[src/rtl/phy_tx_serializer_if.sv]
// Lane-side handshake bundle for phy_tx_serializer: LANES words of WIDTH bits,
// each with its own valid/ready pair.
interface phy_tx_serializer_if #(
  parameter int LANES = 4,
  parameter int WIDTH = 8
);
  logic [LANES*WIDTH-1:0] data_in;
  logic [LANES-1:0]       valid_in;
  logic [LANES-1:0]       ready_out;

  modport master (output data_in, output valid_in, input ready_out);
  modport slave  (input data_in, input valid_in, output ready_out);
endinterface

[src/rtl/phy_tx_serializer.sv]
// Round-robin LANES-to-1 serializer, MSB first, with idle-symbol fill.
// Optional even-parity bit per slot when PHY_TX_PARITY_EN is defined.
module phy_tx_serializer #(
  parameter int              LANES      = 4,
  parameter int              WIDTH      = 8,
  parameter logic [WIDTH-1:0] IDLE_SYM  = WIDTH'(8'hBC),
  parameter int              INIT_WORDS = 4,
  localparam int             LSEL_W     = (LANES > 1) ? $clog2(LANES) : 1
) (
  input  logic              clk_32f,
  input  logic              reset,
  phy_tx_serializer_if.slave lanes,
  input  logic              inserter,
  output logic              data_out,
  output logic              IDLE_OUT,
  output logic [LSEL_W-1:0] lane_sel,
  output logic              frame_start
);

`ifdef PHY_TX_PARITY_EN
  localparam int SLOT = WIDTH + 1;
`else
  localparam int SLOT = WIDTH;
`endif
  localparam int CNT_W  = $clog2(SLOT);
  localparam int INIT_W = (INIT_WORDS > 1) ? $clog2(INIT_WORDS) : 1;
  localparam logic [CNT_W-1:0]  LAST_BIT  = CNT_W'(SLOT - 1);
  localparam logic [LSEL_W-1:0] LAST_LANE = LSEL_W'(LANES - 1);
  localparam logic [INIT_W-1:0] LAST_INIT = INIT_W'((INIT_WORDS > 0) ? INIT_WORDS - 1 : 0);

  // The reset condition itself is the RESET state; release lands directly in
  // INIT, or in RUN when no init words are configured.
  typedef enum logic {ST_INIT, ST_RUN} state_t;
  localparam state_t ST_AFTER_RESET = (INIT_WORDS == 0) ? ST_RUN : ST_INIT;

  state_t            state_reg, state_next;
  logic [CNT_W-1:0]  bit_cnt_reg;
  logic [INIT_W-1:0] init_cnt_reg;
  logic [LSEL_W-1:0] lane_idx_reg;
  logic [SLOT-1:0]   shift_reg;
  logic              idle_reg;
  logic              frame_reg;
  logic [LSEL_W-1:0] lane_sel_reg;

  logic              load;
  logic              serve;
  logic              xfer;
  logic [WIDTH-1:0]  lane_word [LANES];
  logic [WIDTH-1:0]  load_word;
  logic [SLOT-1:0]   load_frame;

  assign load = (bit_cnt_reg == LAST_BIT);

  always_ff @(posedge clk_32f or negedge reset) begin
    if (!reset) state_reg <= ST_AFTER_RESET;
    else        state_reg <= state_next;
  end

  always_comb begin
    state_next = state_reg;
    if (state_reg == ST_INIT && load && init_cnt_reg == LAST_INIT)
      state_next = ST_RUN;
  end

  always_comb begin
    serve = load && inserter && (state_reg == ST_RUN);
    xfer  = serve && lanes.valid_in[lane_idx_reg];
  end

  genvar gi;
  generate
    for (gi = 0; gi < LANES; gi++) begin : g_lane
      assign lane_word[gi]       = lanes.data_in[gi*WIDTH +: WIDTH];
      assign lanes.ready_out[gi] = serve && (lane_idx_reg == LSEL_W'(gi));
    end
  endgenerate

  assign load_word = xfer ? lane_word[lane_idx_reg] : IDLE_SYM;
`ifdef PHY_TX_PARITY_EN
  assign load_frame = {load_word, ^load_word};
`else
  assign load_frame = load_word;
`endif

  // Counter is preset to the last bit so the first edge after release loads.
  always_ff @(posedge clk_32f or negedge reset) begin
    if (!reset) begin
      bit_cnt_reg  <= LAST_BIT;
      init_cnt_reg <= '0;
      lane_idx_reg <= '0;
    end else begin
      bit_cnt_reg <= load ? '0 : bit_cnt_reg + CNT_W'(1);
      if (load && state_reg == ST_INIT)
        init_cnt_reg <= init_cnt_reg + INIT_W'(1);
      if (load && state_reg == ST_RUN)
        lane_idx_reg <= (lane_idx_reg == LAST_LANE) ? '0 : lane_idx_reg + LSEL_W'(1);
    end
  end

  always_ff @(posedge clk_32f or negedge reset) begin
    if (!reset) begin
      shift_reg    <= '0;
      idle_reg     <= 1'b0;
      lane_sel_reg <= '0;
      frame_reg    <= 1'b0;
    end else if (load) begin
      shift_reg    <= load_frame;
      idle_reg     <= !xfer;
      lane_sel_reg <= (state_reg == ST_RUN) ? lane_idx_reg : '0;
      frame_reg    <= (state_reg == ST_RUN) && (lane_idx_reg == '0);
    end else begin
      shift_reg    <= shift_reg << 1;
      frame_reg    <= 1'b0;
    end
  end

  assign data_out    = shift_reg[SLOT-1];
  assign IDLE_OUT    = idle_reg;
  assign lane_sel    = lane_sel_reg;
  assign frame_start = frame_reg;

endmodule
[src/flat_wrapper.sv]
// flat-port wrapper written by rule: the top's interface ports become plain ports
module phy_tx_serializer_flat 
#(
  parameter int              LANES      = 4,
  parameter int              WIDTH      = 8,
  parameter logic [WIDTH-1:0] IDLE_SYM  = WIDTH'(8'hBC),
  parameter int              INIT_WORDS = 4,
  localparam int             LSEL_W     = (LANES > 1) ? $clog2(LANES) : 1
)
  (clk_32f, reset, inserter, data_out, IDLE_OUT, lane_sel, frame_start, lanes_data_in, lanes_valid_in, lanes_ready_out);
  phy_tx_serializer_if #(.LANES(LANES), .WIDTH(WIDTH)) lanes_i ();
  input  logic clk_32f;
  input  logic reset;
  input  logic inserter;
  output logic data_out;
  output logic IDLE_OUT;
  output logic [LSEL_W-1:0] lane_sel;
  output logic frame_start;
  input wire logic [$bits(lanes_i.data_in)-1:0] lanes_data_in;
  input wire logic [$bits(lanes_i.valid_in)-1:0] lanes_valid_in;
  output wire logic [$bits(lanes_i.ready_out)-1:0] lanes_ready_out;
  assign lanes_i.data_in = lanes_data_in;
  assign lanes_i.valid_in = lanes_valid_in;
  assign lanes_ready_out = lanes_i.ready_out;
  phy_tx_serializer #(.LANES(LANES), .WIDTH(WIDTH), .IDLE_SYM(IDLE_SYM), .INIT_WORDS(INIT_WORDS)) u_core (.clk_32f(clk_32f), .reset(reset), .lanes(lanes_i), .inserter(inserter), .data_out(data_out), .IDLE_OUT(IDLE_OUT), .lane_sel(lane_sel), .frame_start(frame_start));
endmodule
[config.mk]
export PLATFORM = ihp-sg13g2
export DESIGN_NAME = phy_tx_serializer_flat
export DESIGN_NICKNAME = d
export VERILOG_FILES = /design/src/rtl/phy_tx_serializer_if.sv /design/src/rtl/phy_tx_serializer.sv /design/src/flat_wrapper.sv
export SDC_FILE = /design/constraint.sdc
export NUM_CORES = 1
export LEC_CHECK = 0
export BUFFER_PORTS_ARGS = -buffer_cell sg13g2_buf_2
export CELL_PAD_IN_SITES_DETAIL_PLACEMENT = 1
export CELL_PAD_IN_SITES_GLOBAL_PLACEMENT = 1
export CORE_MARGIN = 17
export CORE_UTILIZATION = 35
export DETAILED_ROUTE_END_ITERATION = 8
export PLACE_DENSITY_LB_ADDON = 0.1
export SLEW_MARGIN = 20
export SYNTH_ARGS = -nofsm -noshare
export SYNTH_HDL_FRONTEND = slang
export SYNTH_SLANG_ARGS = --single-unit
export TNS_END_PERCENT = 1
[constraint.sdc]
create_clock -name clk_32f -period 0.9 [get_ports clk_32f]
set_input_delay 0.27 -clock clk_32f [delete_from_list [all_inputs] [get_ports clk_32f]]
set_output_delay 0.27 -clock clk_32f [all_outputs]
set_load 0.03 [all_outputs]
==> out/metrics.yaml, run 1 <==
outcome:
  outcome: "finished, violations left"
  violations: "setup timing"
clock_network:
  cts_tree: "built"
  cts.sinks: 20
  cts-hold-fix-buffers: 0
  numCtsBuffers: 5
  cts_max_level: 2
  insertion_delay_ns: 0.19
  clk_path_buf_depth: 2
  path_clk_slew_ns: 0.04
  cts_root_buf: "buf_4"
die:
  ios: 48
  coreArea_um2: 4960
  tap_cells: 0
  rows: 18
  start_util: 0.383
  dieArea_um2: 11600
  fp.dieW_um: 108
  die_h_um: 108
synthesis:
  yosysUniqueCellTypes: 21
  synth_area_leaders: "dfrbpq_1 (52%), mux4_1 (18%), xnor2_1 (3.8%)"
  yosys.area_share.xor_xnor: 0.0382
  synth_compound_gate_area_share: 0.0516
  synth_most_common_cell: "dfrbpq_1"
  synth-seq-area-share: 0.516
  synth_warnings: 1
  synth_nets: 126
  synth_flop_cell: "dfrbpq_1"
  synth_seq_cells: 20
  synth_top_area_share: 0.516
  synth_area_um2: 1900
  synth_comb_area_leader: "multiplexers"
  synthMuxAreaShare: 0.181
  synthSimpleGateAreaFrac: 0.125
  yosys-top-cells-count: "dfrbpq_1 (20), inv_1 (9), mux4_1 (9), nor2_1 (9)"
  synth_top_cell_by_area: "dfrbpq_1"
  avgSynthCellArea_um2: 21.8
  netlist_instances: 87
final_layout:
  diodes: 0
  area.growth.synth_to_final_pct: 37.3
  largest_register_ffs: 8
  drive_gt1_frac: 0.452
  fin_area_um2: 2610
  fill_cells: 335
  final_nets: 195
route:
  wire_per_inst_um: 27.1
  drc: 0
  drtAntennaViolNets: 0
  highest_layer: "Metal4"
  vias: 806
  wl_metal4_um: 30
  metal3_length_mm: 1.77
  drtPass1Iterations: 2
  vias_per_cell: 5.13
  wl_mm: 4.25
  drt-metal2-wl_mm: 2.45
  drtIter0Drc: 47
hold_path:
  holdPathStages: 2
  min_path_type: "register to register"
timing:
  maxSlewViolCount: 0
  finClkSkew_ns: 0.00378
  fin_crit_ns: 1.21
  fin_setup_tns_ns: -2.03
  worst_slew_pin_slew_ns: 0.146
  fmax_ghz: 0.827
  rsz0062_at_grt: "true"
  finalSetupViolations: 14
  drv_fanout: 0
  holdWs_ns: 0.300
  timing.final.crit_share: 1.34
  maxSlewHeadroom: 0.942
  finalWorstSetupSlack_ns: -0.309
  hold_violations: 0
worst_setup_path:
  worstSetupPathType: "register to primary output"
  worstPathRequired_ns: 0.63
  endpoint_kind: "primary output"
  startpoint_type: "register"
  cp_max_fo: 3
  crit_arrival_ns: 0.94
  rr_worst_depth: 6
global_route:
  grt_overflow_total: 0
  grt_usage: 0.0540
  antenna_found_initial: 0
  grt_first_pass_wirelength_mm: 6.46
  grt_max_degree: 9
  grt_pass1_vias: 937
power:
  total_power_mw: 1.70
  leakage_nw: 151
  power.density_nw_per_um2: 652
  ir_drop_v: 0.00864
flow_run:
  max-cap-violations: 0
placed_design:
  portBuffers: 47
  dpl_cell_area_um2: 2430
  pre_cts_slack_ns: -0.136
  routabilityCongestion: 0.584
  dpl.hpwl_mm: 3.53
==> power by group <==
group,internal [mW],switching [mW]
combinational,0.0723,0.0390
clock,0.241,0.196
sequential,1.15,0.00254
total,1.46,0.238
==> routing by layer <==
| layer | GRT usage | up-vias |
|---|---|---|
| Metal1 | - | 467 |
| Metal5 | 0 | - |
| Metal2 | 0.141 | 335 |
| Metal3 | 0.0821 | 4 |
| Metal4 | 0 | 0 |
==> cell families (layout without fill, tap and decap cells) <==
logic type | Yosys count | count (layout)
AO/OA/AOI/OAI | 10 | 10
XOR/XNOR | 5 | 5
buffers and inverters | 16 | 86
flip-flops | 20 | 20
multiplexers | 9 | 9
AND/OR/NAND/NOR | 27 | 27
==> cells in the final DEF, fill, tap and decap left out <==
| cell | n |
|---|---|
| buf_1 | 12 |
| and2_1 | 1 |
| dfrbpq_2 | 1 |
| o21ai_1 | 3 |
| buf_4 | 9 |
| buf_8 | 5 |
| a21o_1 | 2 |
| nand3b_1 | 1 |
| nor2_2 | 2 |
| nand2b_1 | 3 |
| mux4_1 | 9 |
| xnor2_1 | 5 |
| nor2_1 | 7 |
| nor3_1 | 1 |
| nor2b_1 | 2 |
| buf_2 | 51 |
| nand2_1 | 1 |
| nand3_1 | 4 |
| a21oi_1 | 5 |
| nand4_1 | 1 |
| dfrbpq_1 | 19 |
| inv_1 | 9 |
| nor3_2 | 3 |
| and4_1 | 1 |
==> cell type report <==
| cell class | count | area [um^2] | share of cell area |
|---|---|---|---|
| Inverter | 9 | 49.0 | 0.0188 |
| Clock buffer | 8 | 94.3 | 0.0362 |
| Multi-Input combinational cell | 51 | 780 | 0.299 |
| Timing Repair Buffer | 69 | 704 | 0.270 |
| Sequential cell | 20 | 982 | 0.376 |
==> critical path, stage by stage (launching register included) <==
cell	delay, ns
dfrbpq_2	0.19
nor3_2	0.13
nand3_1	0.13
buf_4	0.11
nor3_2	0.07
buf_4	0.13
==> per-stage QoR <==
stage                     std cells  utilization
after floorplan                  87            -
after global routing            157        0.526
after detailed placement        147        0.490
after CTS                       157        0.523
after global placement          147        0.490
final                           157        0.526
==> final timing paths <==
check,startpoint,end,slack [ns]
min,u_core.shift_reg[2],u_core.shift_reg[3],0.30
min reg2reg,u_core.shift_reg[2],u_core.shift_reg[3],0.30
max in group asynchronous,reset,u_core.IDLE_OUT,0.42
max reg2reg,u_core.bit_cnt_reg[1],u_core.shift_reg[6],-0.13
min in group asynchronous,reset,u_core.init_cnt_reg[1],0.32
max,u_core.bit_cnt_reg[1],lanes_ready_out[2],-0.31
==> repair_timing <==
action	in CTS	in global routing
pin swaps	5	0
setup buffers	2	0
gates resized for setup	7	3
setup endpoints to repair	14	20
gates cloned	0	0
No activity file was read; power rests on OpenSTA's default activity.
==> run 2, diff against run 1 <==
Settings changed: CORE_MARGIN 17 to default.
==> out/metrics.yaml, run 2 (synthesis results as in run 1) <==
outcome:
  outcome: "finished, violations left"
  violations: "setup timing"
global_route:
  antenna_found_initial: 0
  grt_usage: 0.0538
  grt_pass1_vias: 944
  grt_max_degree: 9
  grt_first_pass_wirelength_mm: 6.83
  grt_overflow_total: 0
power:
  ir_drop_v: 0.00437
  power.switching_mw: 0.245
  seqPwrFrac: 0.676
  total_power_mw: 1.70
  leakage_nw: 174
  power.density_nw_per_um2: 667
  share_comb_of_total_power: 0.063
  swShare: 0.144
  power_frac_clock: 0.261
  internal_power_mw: 1.46
worst_setup_path:
  worstSetupPathType: "register to primary output"
  cp_common_cell: "nor3_2"
  startpoint_type: "register"
  critPathMaxStageDelay_ns: 0.19
  endpoint_kind: "primary output"
  crit_chain: "nor3_2 > nand3_1 > nor3_2 > buf_2"
  worstPathRequired_ns: 0.63
  crit_arrival_ns: 0.90
  cp_max_fo: 3
  cp_slowest_cell: "dfrbpq_2"
timing:
  fmax_ghz: 0.854
  hold_violations: 0
  maxSlewHeadroom: 0.939
  worst_slew_pin_slew_ns: 0.152
  timing.final.crit_share: 1.30
  finalWorstSetupSlack_ns: -0.270
  rsz0062_at_grt: "true"
  drv_fanout: 0
  finClkSkew_ns: 0.00555
  fin_crit_ns: 1.17
  maxSlewViolCount: 0
  fin_setup_tns_ns: -1.24
  finalSetupViolations: 14
clock_network:
  cts_max_level: 2
  numCtsBuffers: 5
  path_clk_slew_ns: 0.04
  cts.sinks: 20
  cts_root_buf: "buf_4"
  clk_path_buf_depth: 2
  insertion_delay_ns: 0.19
  cts_tree: "built"
die:
  rows: 19
  start_util: 0.363
  coreArea_um2: 5240
  die_h_um: 109
  dieArea_um2: 11800
  ios: 48
  tap_cells: 0
  fp.dieW_um: 109
final_layout:
  final_common_cell: "buf_2"
  area.growth.synth_to_final_pct: 34.5
  final_nets: 193
  layout.cells.most_common_list: "buf_2 (53), dfrbpq_1 (18), buf_1 (13)"
  diodes: 0
  drive_gt1_frac: 0.458
  largest_register_ffs: 8
placed_design:
  portBuffers: 47
  dpl.hpwl_mm: 3.65
  routabilityCongestion: 0.528
route:
  drtIter0Drc: 61
  drtPass1Iterations: 4
  wire_per_inst_um: 27.6
  vias: 835
  wl_mm: 4.28
  drc: 0
  drtAntennaViolNets: 0
  vias_per_cell: 5.39
flow_run:
  max-cap-violations: 0
hold_path:
  min_path_type: "register to register"
==> run 2: stage by stage <==
step	cell area (um^2)	setup WS [ns]	hold WS, ns	util	std cells
after CTS	2550	-0.289	0.293	0.486	155
after global placement	2400	-0.0865	0.274	0.459	146
after detailed placement	2400	-0.143	0.284	0.459	146
final	2550	-0.270	0.292	0.488	155
after global routing	2550	-0.361	0.292	0.488	155
after floorplan	1940	-0.126	0.261	-	87
==> run 2: final timing paths <==
kind	endpoint	slack [ns]	depth (start not counted)	startpoint
setup reg to reg	u_core.lane_idx_reg[1]	-0.05	5	u_core.bit_cnt_reg[2]
hold / removal	u_core.init_cnt_reg[1]	0.29	1	u_core.init_cnt_reg[1]
setup / recovery	lanes_ready_out[2]	-0.27	4	u_core.bit_cnt_reg[2]
min in group asynchronous	u_core.IDLE_OUT	0.30	1	reset
hold reg to reg	u_core.init_cnt_reg[1]	0.29	1	u_core.init_cnt_reg[1]
max in group asynchronous	u_core.frame_start	0.41	2	reset
==> run 2: routing by layer <==
layer,routed length (um),part of all wire,track usage,up-vias
Metal5,0,0,0,-
Metal4,0,0,0,0
Metal3,1980,0.46,0.0817,0
Metal2,2310,0.54,0.141,375
Metal1,-,-,-,460
==> run 2: worst max-delay path: cells and delay by family, from the launching register on <==
| family | cells | cell delay [ns] |
|---|---|---|
| flip-flops | 1 | 0.19 |
| AND/OR/NAND/NOR | 3 | 0.38 |
| buffers and inverters | 1 | 0.14 |
==> run 2: power groups by stage <==
stage	clock network (mW)	logic (mW)	registers, mW
6_report	0.444	0.108	1.15
5_1_grt	0.491	0.118	1.15
4_1_cts	0.454	0.109	1.15
3_5_place_dp	0	0.109	1.16
3_3_place_gp	0	0.104	1.16
2_1_floorplan	0	0.0273	1.17
==> run 2: area by class of cell <==
type | count | area [um^2]
fillers | 347 | 2690
multi-input cells | 51 | 789
clock buffers | 8 | 94.3
flip-flops and latches | 20 | 983
repair buffers | 67 | 639
inverters | 9 | 49.0
==> run 2: repair_timing <==
action / CTS / global route
resized for setup: 7 / 2
hold buffers: 0 / 0
setup buffers: 1 / 0
setup endpoints to repair: 16 / 21
endpoints found under the hold margin: 0 / 0
pin swaps: 4 / 2
==> run 3, diff against run 2 <==
Settings changed: CORE_UTILIZATION 35 to 39.
Clock period 0.9 ns to 1.33 ns, I/O delays scaled along.
==> out/metrics.yaml, run 3 (synthesis results as in run 1) <==
timing:
  finalSetupViolations: 0
  hold_violations: 0
  finClkSkew_ns: 0.00644
  fin_crit_ns: 1.32
  maxSlewHeadroom: 0.887
  worst_slew_pin_slew_ns: 0.284
  fmax_ghz: 0.758
  drv_fanout: 0
  rsz0062_at_grt: "true"
  timing.final.crit_share: 0.992
  maxSlewViolCount: 0
hold_path:
  min_path_type: "register to register"
  holdPathStages: 1
clock_network:
  numCtsBuffers: 5
  insertion_delay_ns: 0.19
  cts_root_buf: "buf_2"
  cts.sinks: 20
  cts_max_level: 2
  cts-hold-fix-buffers: 0
  path_clk_slew_ns: 0.06
  clk_path_buf_depth: 2
  cts_tree: "built"
route:
  drt-metal2-wl_mm: 2.48
  vias_per_cell: 5.48
  drc: 0
  drtPass1Iterations: 3
  drtAntennaViolNets: 0
  vias: 783
  wire_per_inst_um: 29.2
  wl_metal4_um: 0
  highest_layer: "Metal3"
  metal3_length_mm: 1.70
  wl_mm: 4.18
  drtIter0Drc: 14
worst_setup_path:
  worstSetupPathType: "register to primary output"
  endpoint_kind: "primary output"
  rr_worst_depth: 5
  startpoint_type: "register"
  cp_max_fo: 3
  worstPathRequired_ns: 0.93
  crit_arrival_ns: 0.92
final_layout:
  fill_cells: 319
  area.growth.synth_to_final_pct: 24.7
  diodes: 0
  layout.cells.most_common_list: "buf_2 (53), dfrbpq_1 (17)"
  final_nets: 184
  final_common_cell: "buf_2"
  fin_area_um2: 2370
  drive_gt1_frac: 0.413
  largest_register_ffs: 8
outcome:
  outcome: "completed"
global_route:
  grt_max_degree: 9
  grt_first_pass_wirelength_mm: 6.41
  antenna_found_initial: 0
  grt_pass1_vias: 892
  grt_usage: 0.0565
  grt_overflow_total: 0
die:
  rows: 18
  fp.dieW_um: 105
  ios: 48
  die_h_um: 105
  dieArea_um2: 11000
  start_util: 0.404
  tap_cells: 0
  coreArea_um2: 4700
flow_run:
  max-cap-violations: 0
power:
  leakage_nw: 147
  power.density_nw_per_um2: 443
  total_power_mw: 1.05
  ir_drop_v: 0.00214
placed_design:
  dpl_cell_area_um2: 2290
  portBuffers: 47
  routabilityCongestion: 0.530
  dpl.hpwl_mm: 3.43
-- run 3: power breakdown --
part           internal, mW  switching (mW)
clock                0.0748           0.126
sequential            0.775         0.00179
combinational        0.0448          0.0263
-- run 3: area by class of cell --
type,count,area (um^2),share of cell area
multi-input combinational,51,766,0.323
timing repair buffer,58,524,0.221
inverter,9,49.0,0.0207
clock buffer,5,45.4,0.0191
sequential,20,985,0.416
-- run 3: critical path, stage by stage (launching register included) --
cell and delay, ns:
dfrbpq_2 0.21, nor3_2 0.13, nand4_1 0.17, nor2_1 0.08
buf_2 0.13
-- run 3: repair_timing --
item,CTS,global route
resized for setup,4,2
pin swaps,2,1
setup endpoints to repair,4,4
setup buffers,0,0
-- run 3: layer usage --
layer,up-vias,GRT usage
Metal1,436,-
Metal2,347,0.152
Metal3,0,0.0832
Metal4,0,0
Metal5,-,0
-- run 3: path summary, 6_finish.rpt --
kind | slack, ns | from | to
max reg2reg | 0.26 | u_core.bit_cnt_reg[1] | u_core.shift_reg[1]
min in group asynchronous | 0.42 | reset | u_core.lane_sel[0]
min reg2reg | 0.28 | u_core.bit_cnt_reg[0] | u_core.bit_cnt_reg[0]
max | 0.01 | u_core.bit_cnt_reg[1] | lanes_ready_out[3]
min | 0.28 | u_core.bit_cnt_reg[0] | u_core.bit_cnt_reg[0]
max in group asynchronous | 0.59 | reset | u_core.shift_reg[3]
-- run 3: through the flow --
step / setup WS, ns / TNS [ns] / std cells / util / hold WS [ns]
floorplan: 0.0412 / 0 / 87 / - / 0.261
global placement: 0.141 / 0 / 138 / 0.487 / 0.271
detailed placement: 0.102 / 0 / 138 / 0.487 / 0.282
CTS: -0.000937 / -0.000937 / 143 / 0.500 / 0.285
global route: -0.0899 / -0.323 / 143 / 0.504 / 0.306
finish: 0.0104 / 0 / 143 / 0.504 / 0.284
